## src/rtl/i2c_sensor_target.sv

```systemverilog
// i2c_sensor_target: I2C target that stands in for the board's temperature/
// humidity sensor. Reads return a 16-bit measurement snapshot taken at
// address match, MSB first. Writes deliver command bytes on cmd_out/cmd_valid.
// Optional feature macro: I2C_TGT_CRC_EN adds a CRC-8 byte after the
// measurement (poly 0x31, init 0xFF). Without it, the third and later read
// bytes are 0xFF.
`timescale 1ns/1ps
module i2c_sensor_target #(
  parameter logic [6:0] ADDR = 7'h40
) (
  input  logic        clk,
  input  logic        rst,
  input  logic        scl_in,
  input  logic        sda_in,
  output logic        sda_en,
  input  logic [15:0] meas_in,
  output logic [7:0]  cmd_out,
  output logic        cmd_valid,
  output logic        busy
);

  localparam logic [2:0] S_IDLE     = 3'd0;
  localparam logic [2:0] S_ADDR     = 3'd1;
  localparam logic [2:0] S_ADDR_ACK = 3'd2;
  localparam logic [2:0] S_WR_DATA  = 3'd3;
  localparam logic [2:0] S_RD_DATA  = 3'd4;
  localparam logic [2:0] S_RD_ACK   = 3'd5;
  localparam logic [2:0] S_IGNORE   = 3'd6;

  logic       r_scl_s1, r_scl_s2, r_scl_d;
  logic       r_sda_s1, r_sda_s2, r_sda_d;
  logic [2:0] r_state;
  logic [3:0] r_bit_cnt;
  logic [6:0] r_shift;
  logic [7:0] r_tx;
  logic [7:0] r_snap_lo;
  logic [1:0] r_byte_cnt;
  logic       r_rw;
  logic       r_ack_ph;
  logic       r_sda_en;
  logic       r_busy;
  logic       r_cmd_valid;
  logic [7:0] r_cmd;

  logic       w_scl_rise, w_scl_fall, w_start, w_stop;
  logic [7:0] w_byte;
  logic [7:0] w_next_byte;

`ifdef I2C_TGT_CRC_EN
  logic [7:0] r_snap_hi;
  logic [7:0] w_crc;

  // CRC-8, poly 0x31, init 0xFF, MSB first, no reflection, no final XOR.
  function automatic logic [7:0] crc8(input logic [15:0] data);
    logic [7:0] crc;
    crc = 8'hFF;
    for (int i = 15; i >= 0; i--) begin
      if (crc[7] ^ data[i]) crc = {crc[6:0], 1'b0} ^ 8'h31;
      else                  crc = {crc[6:0], 1'b0};
    end
    return crc;
  endfunction

  assign w_crc = crc8({r_snap_hi, r_snap_lo});
`endif

  // Edges and bus conditions use only the synchronized, one-cycle-delayed levels.
  assign w_scl_rise = r_scl_s2 & ~r_scl_d;
  assign w_scl_fall = ~r_scl_s2 & r_scl_d;
  // SCL must be high in both samples, so SDA moving together with an SCL
  // rising edge is taken as a data bit rather than START/STOP.
  assign w_start = r_scl_s2 & r_scl_d & r_sda_d & ~r_sda_s2;
  assign w_stop  = r_scl_s2 & r_scl_d & ~r_sda_d & r_sda_s2;
  assign w_byte  = {r_shift, r_sda_s2};

  assign sda_en    = r_sda_en;
  assign cmd_out   = r_cmd;
  assign cmd_valid = r_cmd_valid;
  assign busy      = r_busy;

  // Two-flop synchronizers plus one history stage for edge detection.
  always_ff @(posedge clk) begin
    // NOTE: sequential state uses non-blocking assignments so every flop samples pre-edge values.
    if (rst) begin
      // Reset to the idle-bus level so leaving reset does not look like bus activity.
      r_scl_s1 <= 1'b1;
      r_scl_s2 <= 1'b1;
      r_scl_d  <= 1'b1;
      r_sda_s1 <= 1'b1;
      r_sda_s2 <= 1'b1;
      r_sda_d  <= 1'b1;
    end else begin
      r_scl_s1 <= scl_in;
      r_scl_s2 <= r_scl_s1;
      r_scl_d  <= r_scl_s2;
      r_sda_s1 <= sda_in;
      r_sda_s2 <= r_sda_s1;
      r_sda_d  <= r_sda_s2;
    end
  end

  // Byte to shift out after the master ACKs the current read byte.
  always_comb begin
    // NOTE: default assigned first so no path leaves w_next_byte unassigned (no latch).
    w_next_byte = 8'hFF;
    case (r_byte_cnt)
      2'd0:    w_next_byte = r_snap_lo;
`ifdef I2C_TGT_CRC_EN
      2'd1:    w_next_byte = w_crc;
`endif
      default: w_next_byte = 8'hFF;
    endcase
  end

  // Protocol FSM: START/STOP first, then SCL-rise sampling / SCL-fall driving.
  always_ff @(posedge clk) begin
    if (rst) begin
      r_state     <= S_IDLE;
      r_bit_cnt   <= 4'd0;
      r_shift     <= 7'd0;
      r_tx        <= 8'hFF;
      r_snap_lo   <= 8'h00;
      r_byte_cnt  <= 2'd0;
      r_rw        <= 1'b0;
      r_ack_ph    <= 1'b0;
      r_sda_en    <= 1'b0;
      r_busy      <= 1'b0;
      r_cmd_valid <= 1'b0;
      r_cmd       <= 8'h00;
`ifdef I2C_TGT_CRC_EN
      r_snap_hi   <= 8'h00;
`endif
    end else begin
      r_cmd_valid <= 1'b0;
      if (w_start) begin
        r_state   <= S_ADDR;
        r_bit_cnt <= 4'd0;
        r_ack_ph  <= 1'b0;
        r_sda_en  <= 1'b0;
      end else if (w_stop) begin
        r_state   <= S_IDLE;
        r_bit_cnt <= 4'd0;
        r_ack_ph  <= 1'b0;
        r_sda_en  <= 1'b0;
        r_busy    <= 1'b0;
      end else begin
        case (r_state)
          S_ADDR: if (w_scl_rise) begin
            r_shift <= w_byte[6:0];
            if (r_bit_cnt == 4'd7) begin
              r_bit_cnt <= 4'd0;
              if (w_byte[7:1] == ADDR) begin
                r_busy   <= 1'b1;
                r_rw     <= w_byte[0];
                r_ack_ph <= 1'b0;
                r_state  <= S_ADDR_ACK;
                if (w_byte[0]) begin
                  // Snapshot the whole measurement now; later meas_in changes are ignored.
                  r_tx       <= meas_in[15:8];
                  r_snap_lo  <= meas_in[7:0];
                  r_byte_cnt <= 2'd0;
`ifdef I2C_TGT_CRC_EN
                  r_snap_hi  <= meas_in[15:8];
`endif
                end
              end else begin
                r_state <= S_IGNORE;
              end
            end else begin
              r_bit_cnt <= r_bit_cnt + 4'd1;
            end
          end
          // Shared by address and write-data bytes: pull low, then release.
          S_ADDR_ACK: if (w_scl_fall) begin
            if (!r_ack_ph) begin
              r_sda_en <= 1'b1;
              r_ack_ph <= 1'b1;
            end else begin
              r_ack_ph <= 1'b0;
              if (r_rw) begin
                // The first read bit goes out on the same fall that ends the ACK.
                r_sda_en  <= ~r_tx[7];
                r_tx      <= {r_tx[6:0], 1'b1};
                r_bit_cnt <= 4'd1;
                r_state   <= S_RD_DATA;
              end else begin
                r_sda_en  <= 1'b0;
                r_bit_cnt <= 4'd0;
                r_state   <= S_WR_DATA;
              end
            end
          end
          S_WR_DATA: if (w_scl_rise) begin
            r_shift <= w_byte[6:0];
            if (r_bit_cnt == 4'd7) begin
              r_cmd       <= w_byte;
              r_cmd_valid <= 1'b1;
              r_bit_cnt   <= 4'd0;
              r_ack_ph    <= 1'b0;
              r_state     <= S_ADDR_ACK;
            end else begin
              r_bit_cnt <= r_bit_cnt + 4'd1;
            end
          end
          S_RD_DATA: if (w_scl_fall) begin
            if (r_bit_cnt == 4'd8) begin
              r_sda_en  <= 1'b0;
              r_bit_cnt <= 4'd0;
              r_state   <= S_RD_ACK;
            end else begin
              r_sda_en  <= ~r_tx[7];
              r_tx      <= {r_tx[6:0], 1'b1};
              r_bit_cnt <= r_bit_cnt + 4'd1;
            end
          end
          S_RD_ACK: if (w_scl_rise) begin
            if (!r_sda_s2) begin
              r_tx      <= w_next_byte;
              r_bit_cnt <= 4'd0;
              if (r_byte_cnt != 2'd2) r_byte_cnt <= r_byte_cnt + 2'd1;
              r_state   <= S_RD_DATA;
            end else begin
              r_busy  <= 1'b0;
              r_state <= S_IGNORE;
            end
          end
          default: ;
        endcase
      end
    end
  end

endmodule

```

## config.mk

```make
export PLATFORM = ihp-sg13g2
export DESIGN_NAME = i2c_sensor_target
export DESIGN_NICKNAME = d
export VERILOG_FILES = /design/src/rtl/i2c_sensor_target.sv
export SDC_FILE = /design/constraint.sdc
export NUM_CORES = 1
export LEC_CHECK = 0
export BUFFER_PORTS_ARGS = -buffer_cell sg13g2_buf_1
export CAP_MARGIN = 20
export CORE_ASPECT_RATIO = 2
export CORE_MARGIN = 17
export CORE_UTILIZATION = 60
export CTS_CLUSTER_DIAMETER = 120
export DETAILED_ROUTE_END_ITERATION = 10
export HOLD_SLACK_MARGIN = 0.12
export PLACE_DENSITY = 0.88
export SYNTH_ARGS = -nofsm -noshare
export SYNTH_HDL_FRONTEND = slang
export SYNTH_SLANG_ARGS = --single-unit
```

## constraint.sdc

```tcl
create_clock -name clk -period 3.54 [get_ports clk]
set_clock_uncertainty 0.15 [all_clocks]
set_input_delay 0.354 -clock clk [delete_from_list [all_inputs] [get_ports clk]]
set_output_delay 0.354 -clock clk [all_outputs]
set_load 0.05 [all_outputs]
```

# After elaboration in Yosys (flattened, before gate mapping)
# Index checks and enable logic that the tools add are counted.
# Widths: inputs -> output; s select.
[classes]
mux = 68
eq_ne = 39
n_reduce_logical = 24
bitwise = 16
addsub = 2
[ops]
columns = ["operator", "n"]
rows = [
  ["$mux 8", 12],
  ["$ne 4x4->1 const B", 9],
  ["$mux 3", 11],
  ["$mux 4", 8],
  ["$ne 2x2->1 const B", 16],
  ["$pmux 8 s4", 1],
  ["$reduce_and 10->1", 3],
  ["$reduce_and 7->1", 4],
  ["$mux 1", 22],
  ["$mux 2", 8],
  ["$pmux 4 s4", 1],
  ["$ne 3x3->1 const B", 5],
  ["$pmux 3 s5", 1],
  ["$reduce_and 14->1", 1],
  ["$not 1->1", 9],
  ["$reduce_bool 4->1", 2],
  ["$and 1x1->1", 7],
  ["$eq 7x7->1 const B", 1],
  ["$reduce_bool 7->1", 1],
  ["$eq 3x2->1 const B", 2],
  ["$eq 3x3->1 const B", 2],
  ["$reduce_and 6->1", 1],
  ["$reduce_bool 3->1", 2],
  ["$reduce_and 5->1", 1],
  ["17 further kinds", 19],
]
[totals]
output_inout_bits = 11
ff_bits = 51
inputBits = 20
wordCells = 168

# Logic depth before layout (Yosys ltp)
# Gate-level depths: netlist (run 1).
[depth]
depth_word = 7
depth_mapped = 9
mapped_depth_nobuf = 6

# Worst setup path after synthesis (run 1)
# No wires, ideal clock.
[synth_path]
path_kind = "reg2reg"
from = "register r_scl_s2"
to = "register r_snap_lo[0]"
setup_time_ps = 127
arrival_time_ps = 1087
n_path_buf = 2
slack_ps = 2176
period_less_slack_ps = 1364
t_required_ps = 3263
stages_incl_launch_ff = 9
path_cell_list = "dfrbpq_1 -> nor2b_1 -> and2_1 -> buf_8 -> and4_1 -> and2_1 -> buf_8 -> nand2_2 -> a21oi_2"
[synth_between]
elab_chain_cells = 5
word_cells_on_any_way = 9
classes_between = "bitwise: 8; reduce/logical: 1"
[synth_rtl]
columns = ["item", "line", "rtl"]
rows = [
  ["start: declaration", "30", "logic r_scl_s1, r_scl_s2, r_scl_d;"],
  ["start signal: assignment", "94", "r_scl_s2 <= r_scl_s1;"],
  ["$and 1x1->1", "72, 73", ""],
  ["$and 1x1->1, on equally long branches (2 in a row)", "73, 72", ""],
  ["$not 1->1 (no line)", "--", ""],
  ["$reduce_and 7->1 (no line) (*)", "--", ""],
  ["end signal: assignment", "160", "r_snap_lo <= meas_in[7:0];"],
  ["end: declaration", "36", "logic [7:0] r_snap_lo;"],
]
# Every way passes the cells marked *; elsewhere a longest branch is shown, timed or not.
# A chain may end at the register's enable or synchronous reset.

# Worst setup path in the final report (run 1)
[layout_path]
from = "register r_state[2]"
to = "register r_tx[1]"
[layout_between]
elab_chain_cells = 3
word_cells_on_any_way = 18
classes_between = "eq/ne: 15; mux: 1; reduce/logical: 2"
[layout_rtl]
columns = ["item", "line", "rtl"]
rows = [
  ["start: declaration", "32", "logic [2:0] r_state;"],
  ["start signal: assignment", "118", "r_state <= S_IDLE;"],
  ["start signal: assignment", "136", "r_state <= S_ADDR;"],
  ["start signal: assignment", "141", "r_state <= S_IDLE;"],
  ["$eq 3x2->1, or another cell as far along", "147", "case (r_state)"],
  ["$reduce_bool 4->1 (no line) or $ne 2x2->1 (tied branches)", "--", ""],
  ["$reduce_and 14->1 (no line)", "--", ""],
  ["end signal: assignment", "159", "r_tx <= meas_in[15:8];"],
  ["end signal: assignment", "183", "r_tx <= {r_tx[6:0], 1'b1};"],
  ["end signal: assignment", "212", "r_tx <= {r_tx[6:0], 1'b1};"],
  ["end: declaration", "35", "logic [7:0] r_tx;"],
]
# Parallel ways exist; a longest one is shown, timed or not.

==> results of run 1 <==
==> area by class of cell <==
| class | count | area, sq um | area share (%) |
|---|---|---|---|
| tie cells | 51 | 370 | 6.13 |
| flip-flops and latches | 51 | 2500 | 41.4 |
| repair buffers | 54 | 455 | 7.55 |
| multi-input cells | 255 | 2500 | 41.5 |
| clock buffers | 9 | 131 | 2.16 |
| clock inverters | 5 | 27.2 | 0.451 |
| inverters | 9 | 49.0 | 0.812 |
==> logic make-up after synthesis <==
family,Yosys count,synth area share [%]
AOI/OAI and AO/OA,76,14.8
and+or+nand+nor,161,27.0
DFF,51,47.8
other,1,0.139
muxes,17,5.91
xor gates and xnor gates,1,0.278
buffers and inverters,24,4.10
==> per-stage QoR <==
stage / std cells / util [%] / worst slack, ns
6_report: 434 / 71.9 / 1.65
3_3_place_gp: 413 / 68.7 / 1.77
4_1_cts: 427 / 70.6 / 1.68
5_1_grt: 434 / 71.9 / 1.47
3_5_place_dp: 413 / 68.7 / 1.70
2_1_floorplan: 381 / - / 2.18
==> cells in the final DEF, fill, tap and decap left out, types with 2 or more instances in the layout <==
cell type and instances:
dfrbpq_1 51, tiehi 51, buf_1 47, nand2_1 46
a21oi_1 37, nor2_1 23, or2_1 17, mux2_1 17
o21ai_1 15, inv_1 14, nand2b_1 12, a22oi_1 11
nand3_1 11, nor2b_1 11, nor3_1 10, nand2_2 9
buf_4 9, a21oi_2 8, dlygate4sd3_1 7, and2_1 6
a21o_1 4, nor2b_2 3, nor2_2 2, and4_1 2
nor4_1 2, nand4_1 2, or4_1 2
==> metal layers <==
metal,wire (um),vias up,GRT usage (%)
Metal1,-,1322,-
Metal2,5530,1073,23.3
Metal3,3020,117,8.90
Metal4,675,0,0.636
Metal5,0,-,0
==> flip-flops by register name (all words and copies together), names as in the netlist, 2 cells and up <==
name	count
r_bit_cnt	4
r_state	3
r_tx	8
r_snap_lo	8
cmd_out	8
r_shift	7
r_byte_cnt	2
==> repair_timing <==
item / in CTS / in global routing
hold endpoints to repair: 0 / 7
setup buffers: 0 / 0
hold buffers: 0 / 7
==> worst max path at each step <==
stage                          start  cells past startpoint            to
after floorplan             r_scl_s2                      8  r_snap_lo[0]
after global placement    r_state[2]                      7       r_tx[4]
after detailed placement  r_state[2]                      7       r_tx[3]
after CTS                 r_state[2]                      7       r_tx[6]
after global routing      r_state[2]                      7       r_tx[7]
final                     r_state[2]                      7       r_tx[1]
==> power by group <==
part / total [mW] / switching [mW] / internal [mW]
Sequential: 0.801 / 0.0129 / 0.788
Clock: 0.224 / 0.126 / 0.0980
Combinational: 0.203 / 0.121 / 0.0823
==> critical path, cell delays in order, from the launching register on <==
cell and delay, ns:
dfrbpq_1 0.22, buf_1 0.17, nor2b_1 0.16, and4_1 0.20, a21oi_1 0.04, o21ai_1 0.10, nand4_1 0.50, mux2_1 0.24
==> metrics.yaml, run 1 <==
status: "completed"
dpl_cell_area_sq_um: 5760
drtAntennaViolNets: 0
cts.clk_slew.worst_paths_ns: 0.05
drv_fanout: 0
max-clock-path-buffers: 2
dieArea_sq_um: 16600
drive_gt1_share_pct: 7.60
synth_area_sq_um: 5220
coreArea_sq_um: 8390
fin_nets: 451
cts_tree: "done"
worst_pin_slew_ns: 0.593
synth.most_common_cell: "dfrbpq_1"
stdcell_area_sq_um: 6030
yosys_warnings: 1
cp-end-kind: "register"
dr.pass1.iters: 4
start_kind: "register"
synth_seq_cells: 51
tns_ns: 0
arrival_ns: 1.86
worstPathRequired_ns: 3.51
reg2regPathDepth: 7
drc: 0
period_minus_slack_ns: 1.89
synthCells: 331
hold_end: "r_sda_s1"
maxCapViolCount: 0
fmax_mhz: 529
r2r-start: "r_state[2]"
powerDensity_nw_per_um2: 203
drt-total-wl_mm: 9.22
die_h_um: 166
grt_max_degree: 9
vias_per_cell: 5.79
n_fill_cell: 402
fin_crit_sh_pct: 53.4
holdWs_ns: 0.138
ctsResizeCount: 0
r2r_slack_ns: 1.65
slew_headroom_pct: 76.3
nWellTaps: 0
rows: 34
leakagePower_nw: 174
irDropWorstVdd_uv: 2710
min_path_type: "primary input to register"
grt_pass1_vias: 2354
power.total_mw: 1.23
avgSynthCellArea_sq_um: 15.8
min_from: "sda_in"
die_w_um: 100
ys_dominant_reg_cell: "dfrbpq_1"
seq_area_frac_synth_pct: 47.8
antenna_found_initial: 0
drt-wirelength-per-cell_um: 21.3
slew_viol_final: 0
grt_pass1_wl_mm: 14.4
worstPathMaxFanout: 8
crit_type: "register to register"
io_pins: 31
clk_latency_ns: 0.24
htree_levels: 3
numCtsBuffers: 9
hold_violations: 0
synth_top_area_share_pct: 47.8
initial_core_util_pct: 62.3
antennaDiodeCount: 0
synth.distinct_cells: 32
ys_top_cells_by_count: "dfrbpq_1 (51), nand2_1 (46), a21oi_1 (37)"
clockRootBuffer: "buf_4"
yosys-top-cells-area: "dfrbpq_1 (48%), a21oi_1 (6.4%), nand2_1 (6.4%)"
synth_area_leader_cell: "dfrbpq_1"
holdPathStages: 2
overflow: 0
finalSetupViolCount: 0
dr.first_iter.drc_count: 259
dp_hpwl_mm: 7.19
grt_use_total_pct: 7.88
r2r-end: "r_tx[1]"
area_growth_pct: 15.5
rsz0062_at_grt: "no"
clock-sinks: 51
vias: 2512
port_buffers: 30
gp_congestion: 0.488
No activity file was read; power rests on OpenSTA's default activity.
==> run 2: changes to the inputs <==
--- a/config.mk
+++ b/config.mk
@@ -9,11 +9,11 @@
 export CAP_MARGIN = 20
 export CORE_ASPECT_RATIO = 2
 export CORE_MARGIN = 17
-export CORE_UTILIZATION = 60
+export CORE_UTILIZATION = 53
 export CTS_CLUSTER_DIAMETER = 120
 export DETAILED_ROUTE_END_ITERATION = 10
 export HOLD_SLACK_MARGIN = 0.12
-export PLACE_DENSITY = 0.88
+export PLACE_DENSITY = 0.82
 export SYNTH_ARGS = -nofsm -noshare
 export SYNTH_HDL_FRONTEND = slang
 export SYNTH_SLANG_ARGS = --single-unit
==> constraint.sdc (replaced) <==
create_clock -name clk -period 1.64 [get_ports clk]
set_clock_uncertainty 0.15 [all_clocks]
set_input_delay 0.164 -clock clk [delete_from_list [all_inputs] [get_ports clk]]
set_output_delay 0.164 -clock clk [all_outputs]
set_load 0.05 [all_outputs]
==> run 2 against run 1 <==
- first-iteration DRC count decreased by 2.3%
- non-clock buffer count increased by 20
- clock-buffer cell count unchanged
- critical path depth unchanged
- core utilization decreased by 5.6 points
- setup slack got worse by 1.6 ns
- via count increased by 3.1%
- combinational power increased by 130%
- total power increased by 120%
- critical path type unchanged
- largest power group unchanged
==> metrics.yaml, run 2 (synthesized netlist as in run 1, its figures left out) <==
power.total_mw: 2.68  # +120%
port_buffers: 30  # unchanged
fin_nets: 471  # +4.4%
rows: 36  # +5.9%
overflow: 0  # unchanged
cts_tree: "done"
fmax_mhz: 644  # +22%
postCtsSetupRepairBufs: 0  # unchanged
pre_cts_slack_ns: 0.116  # -1.58 ns
worst_pin_slew_ns: 0.343  # -0.250 ns
tns_ns: 0  # unchanged
worstPathMaxFanout: 8  # unchanged
io_pins: 31  # unchanged
vias: 2589  # +3.1%
numCtsBuffers: 9  # unchanged
slew_viol_final: 0  # unchanged
dieArea_sq_um: 18200  # +9.5%
grt_pass1_vias: 2560  # +8.8%
crit_type: "register to register"
drt-total-wl_mm: 9.60  # +4.1%
drc: 0  # unchanged
status: "completed"
area_growth_pct: 20.2
powerDensity_nw_per_um2: 428  # +110%
dp_hpwl_mm: 7.41  # +3.0%
slew_headroom_pct: 86.3  # +10 points
hold_violations: 0  # unchanged
layout_common_cells: "buf_1 (55), dfrbpq_1 (51), tiehi (51)"
die_w_um: 104  # +4.2%
utilization_pct: 66.3  # -5.6 points
leakagePower_nw: 221  # +27%
drtAntennaViolNets: 0  # unchanged
fin_ws_ns: 0.0881  # -1.56 ns
multi_input_area_sq_um: 2510  # +0.22%
finalSetupViolCount: 0  # unchanged
irDropWorstVdd_uv: 4320  # +59%
fin_crit_sh_pct: 94.6  # +41 points
maxCapViolCount: 0  # unchanged
grt_max_degree: 9  # unchanged
arrival_ns: 1.53  # -0.33 ns
initial_core_util_pct: 55.2  # -7.1 points
start_kind: "register"
nWellTaps: 0  # unchanged
clk_latency_ns: 0.24  # about the same
antennaDiodeCount: 0  # unchanged
seq_area_sq_um: 2500  # unchanged
worstPathRequired_ns: 1.62  # -1.89 ns
drv_fanout: 0  # unchanged
rsz0062_at_grt: "no"
grt_pass1_wl_mm: 15.7  # +8.9%
min_path_type: "primary input to register"
die_h_um: 174  # +5.1%
clock-sinks: 51  # unchanged
vias_per_cell: 5.70  # -1.5%
grt_use_total_pct: 7.93  # +0.052 points
htree_levels: 3  # unchanged
period_minus_slack_ns: 1.55  # -0.340 ns
clockRootBuffer: "buf_4"
coreArea_sq_um: 9470  # +13%
dpl_cell_area_sq_um: 5840  # +1.3%
n_fill_cell: 513  # +28%
cts.clk_slew.worst_paths_ns: 0.05  # about the same
dr.first_iter.drc_count: 253  # -2.3%
max-clock-path-buffers: 2  # unchanged
final_common_cell: "buf_1"
stdcell_area_sq_um: 6280  # +4.1%
dr.pass1.iters: 4  # unchanged
cp-end-kind: "register"
gp_congestion: 0.488  # about the same
drt-wirelength-per-cell_um: 21.2  # -0.47%
antenna_found_initial: 0  # unchanged
drive_gt1_share_pct: 8.15  # +0.55 points
## run 2: changes by cell type in the layout (fill, tap and decap cells not counted)
cell | before | now
dlygate4sd3_1 | 7 | 17
and2_2 | 0 | 1
nor2b_2 | 3 | 4
buf_2 | 0 | 2
buf_1 | 47 | 55
nor2b_1 | 11 | 10
and2_1 | 6 | 5
## run 2: final cells by class
class / instances / area share (%)
multi-input combinational: 255 / 40.0
sequential: 51 / 39.8
timing repair buffer: 74 / 11.1
tie: 51 / 5.89
clock buffer: 9 / 2.08
inverter: 9 / 0.780
clock inverter: 5 / 0.433
## run 2: power breakdown
| group | switching (mW) | total, mW | internal [mW] |
|---|---|---|---|
| Clock | 0.281 | 0.492 | 0.211 |
| Combinational | 0.261 | 0.458 | 0.197 |
| Sequential | 0.0337 | 1.73 | 1.70 |
## run 2: critical path, stage by stage (launching register included)
cell and delay [ns]:
dfrbpq_1 0.25, nor2b_2 0.20, and4_1 0.19, a21oi_1 0.04, o21ai_1 0.11, nand4_1 0.10, buf_1 0.21, mux2_1 0.18
## run 2: final timing paths
path / startpoint / end / slack (ns) / cells past startpoint
worst min register to register: r_sda_s1 / r_sda_s2 / 0.15 / 1
worst min-delay path: rst / r_tx[5] / 0.14 / 4
worst max register to register: r_scl_d / r_tx[4] / 0.09 / 7
worst max-delay path: r_scl_d / r_tx[4] / 0.09 / 7
## run 2: per-stage QoR
stage | cells | hold WS, ns
4_1_cts | 454 | 0.130
6_report | 454 | 0.142
5_1_grt | 454 | 0.157
3_3_place_gp | 423 | 0.124
2_1_floorplan | 381 | 0.113
3_5_place_dp | 423 | 0.131
## run 2: layer usage
metal,wire (um),GRT usage (%),vias to the layer above
Metal5,0,0,-
Metal3,3240,9.21,105
Metal2,5570,23.8,1120
Metal4,799,0.523,0
Metal1,-,-,1364
## run 2: timing repair
| action | in CTS | in global routing |
|---|---|---|
| setup endpoints to repair | 0 | 3 |
| hold buffers | 17 | 0 |
| gates resized for setup | 0 | 2 |
| endpoints found under the hold margin | 17 | 0 |
==> run 3: changes to the inputs <==
--- a/config.mk
+++ b/config.mk
@@ -7,13 +7,16 @@
 export LEC_CHECK = 0
 export BUFFER_PORTS_ARGS = -buffer_cell sg13g2_buf_1
 export CAP_MARGIN = 20
+export CELL_PAD_IN_SITES_DETAIL_PLACEMENT = 2
+export CELL_PAD_IN_SITES_GLOBAL_PLACEMENT = 2
 export CORE_ASPECT_RATIO = 2
 export CORE_MARGIN = 17
-export CORE_UTILIZATION = 53
+export CORE_UTILIZATION = 35
 export CTS_CLUSTER_DIAMETER = 120
 export DETAILED_ROUTE_END_ITERATION = 10
 export HOLD_SLACK_MARGIN = 0.12
 export PLACE_DENSITY = 0.82
+export SKIP_CTS_REPAIR_TIMING = 1
 export SYNTH_ARGS = -nofsm -noshare
 export SYNTH_HDL_FRONTEND = slang
 export SYNTH_SLANG_ARGS = --single-unit
==> run 3 against run 2 <==
- design area shrank 0.14%
- combinational power grew 3%
- die area is 37% higher
- sequential power hardly changed
- worst hold slack worse by 0.0071 ns
==> metrics.yaml, run 3 (synthesized netlist as in run 1, its figures left out) <==
min_path_type: "register to register"
fin_nets: 463  # -1.7%
drt-total-wl_mm: 12.1  # +26%
area_growth_pct: 20.0
clk_latency_ns: 0.18  # -0.06 ns
worstPathRequired_ns: 1.55  # -0.07 ns
port_buffers: 30  # unchanged
drv_fanout: 0  # unchanged
max-clock-path-buffers: 2  # unchanged
grt_max_degree: 9  # unchanged
cp-end-kind: "register"
finalSetupViolCount: 0  # unchanged
worstSetupEndpoint: "r_tx[4]"
crit_type: "register to register"
powerDensity_nw_per_um2: 473  # +11%
dp_hpwl_mm: 9.61  # +30%
grt_pass1_vias: 2727  # +6.5%
path_buf_inv: 2  # +1
vias_per_cell: 5.75  # +0.85%
stdcell_area_sq_um: 6270  # -0.14%
drive_gt1_share_pct: 8.97  # +0.82 points
wl_metal4_um: 420  # -47%
reg2regPathDepth: 6  # -1
layout_common_cells: "dfrbpq_1 (51), tiehi (51), buf_1 (50)"
fin_crit_sh_pct: 96.5  # +1.8 points
htree_levels: 3  # unchanged
slew_headroom_pct: 86.3  # about the same
antennaDiodeCount: 0  # unchanged
fin_ws_ns: 0.0581  # -0.0300 ns
rsz0062_at_grt: "yes"
wl_metal2_mm: 7.73  # +39%
clockRootBuffer: "buf_8"
io_pins: 31  # unchanged
cts_tree: "done"
drt-wirelength-per-cell_um: 27.2  # +29%
status: "completed"
power.total_mw: 2.96  # +10%
dr.pass1.iters: 4  # unchanged
grt_use_total_pct: 6.99  # -0.94 points
initial_core_util_pct: 35.7  # -19 points
r2r_slack_ns: 0.06  # -0.03 ns
vias: 2565  # -0.93%
dr.first_iter.drc_count: 143  # -43%
dpl_cell_area_sq_um: 5850  # +0.19%
max_stage_delay_ns: 0.28  # +0.03 ns
period_minus_slack_ns: 1.58  # +0.0300 ns
clock-sinks: 51  # unchanged
r2r-start: "r_sda_s2"
critPathTopFamily: "simple AND/OR/NAND/NOR gates"
arrival_ns: 1.49  # -0.04 ns
crit_cells: 6  # -1
slowest_stage: "nor3_1"
r2r-end: "r_tx[4]"
numCtsBuffers: 9  # unchanged
dieArea_sq_um: 24900  # +37%
antenna_found_initial: 0  # unchanged
route.metal3.wl_mm: 3.99  # +23%
irDropWorstVdd_uv: 5460  # +27%
nWellTaps: 0  # unchanged
maxCapViolCount: 0  # unchanged
grt_pass1_wl_mm: 18.7  # +19%
drc: 0  # unchanged
cts.clk_slew.worst_paths_ns: 0.03  # -0.02 ns
slew_viol_final: 0  # unchanged
drtAntennaViolNets: 0  # unchanged
worstPathMaxFanout: 8  # unchanged
die_w_um: 120  # +16%
overflow: 0  # unchanged
start_kind: "register"
hold_violations: 0  # unchanged
coreArea_sq_um: 14600  # +54%
rows: 45  # +25%
fmax_mhz: 632  # -1.9%
startpoint: "r_sda_s2"
pre_cts_slack_ns: 0.0485  # -0.0679 ns
gp_congestion: 0.477  # -2.3%
leakagePower_nw: 532  # +140%
die_h_um: 207  # +19%
cp_cell_sequence: "inv_1 -> nor3_1 -> a21o_1 -> nand4_1 -> buf_2 -> mux2_1"
worst_pin_slew_ns: 0.343  # -0.000268 ns
[run 3: cell count changes in the layout (fill, tap and decap cells not counted), sizes merged]
cell	delta
dlygate4sd3	-7
buf	-1
[run 3: layout make-up]
| type | count | area [sq um] |
|---|---|---|
| fill | 1014 | 8340 |
| clock buffer | 9 | 212 |
| tie | 51 | 370 |
| timing repair buffer | 66 | 606 |
| inverter | 9 | 49.0 |
| multi-input combinational | 255 | 2510 |
| sequential | 51 | 2500 |
| clock inverter | 5 | 27.2 |
[run 3: per-layer routing]
| metal | up-vias | GRT usage [%] | part of all wire [%] |
|---|---|---|---|
| Metal1 | 1354 | - | - |
| Metal4 | 0 | 0.630 | 3.5 |
| Metal5 | - | 0 | 0 |
| Metal2 | 1166 | 20.6 | 64 |
| Metal3 | 45 | 8.11 | 33 |
[run 3: power breakdown]
| group | switching [mW] | internal (mW) |
|---|---|---|
| registers | 0.0354 | 1.71 |
| logic | 0.285 | 0.186 |
| clock network | 0.336 | 0.414 |
[run 3: worst min path at each step]
stage | start | end | slack, ns | cells after the start
after global placement | r_scl_s1 | r_scl_s2 | 0.12 | 1
after CTS | meas_in[4] | r_snap_lo[4] | -0.01 | 3
after detailed placement | r_scl_s1 | r_scl_s2 | 0.12 | 1
after floorplan | meas_in[0] | r_snap_lo[0] | 0.11 | 2
after global routing | meas_in[10] | r_tx[2] | 0.14 | 4
final | r_scl_s1 | r_scl_s2 | 0.13 | 1
[run 3: through the flow]
step                TNS (ns)  hold slack (ns)  utilization, %  cells
detailed placement         0            0.124            40.0    420
global placement           0            0.122            40.0    420
floorplan                  0            0.113               -    381
CTS                        0          -0.0119            41.7    434
finish                     0            0.135            42.9    446
global route          -0.106            0.135            42.9    446
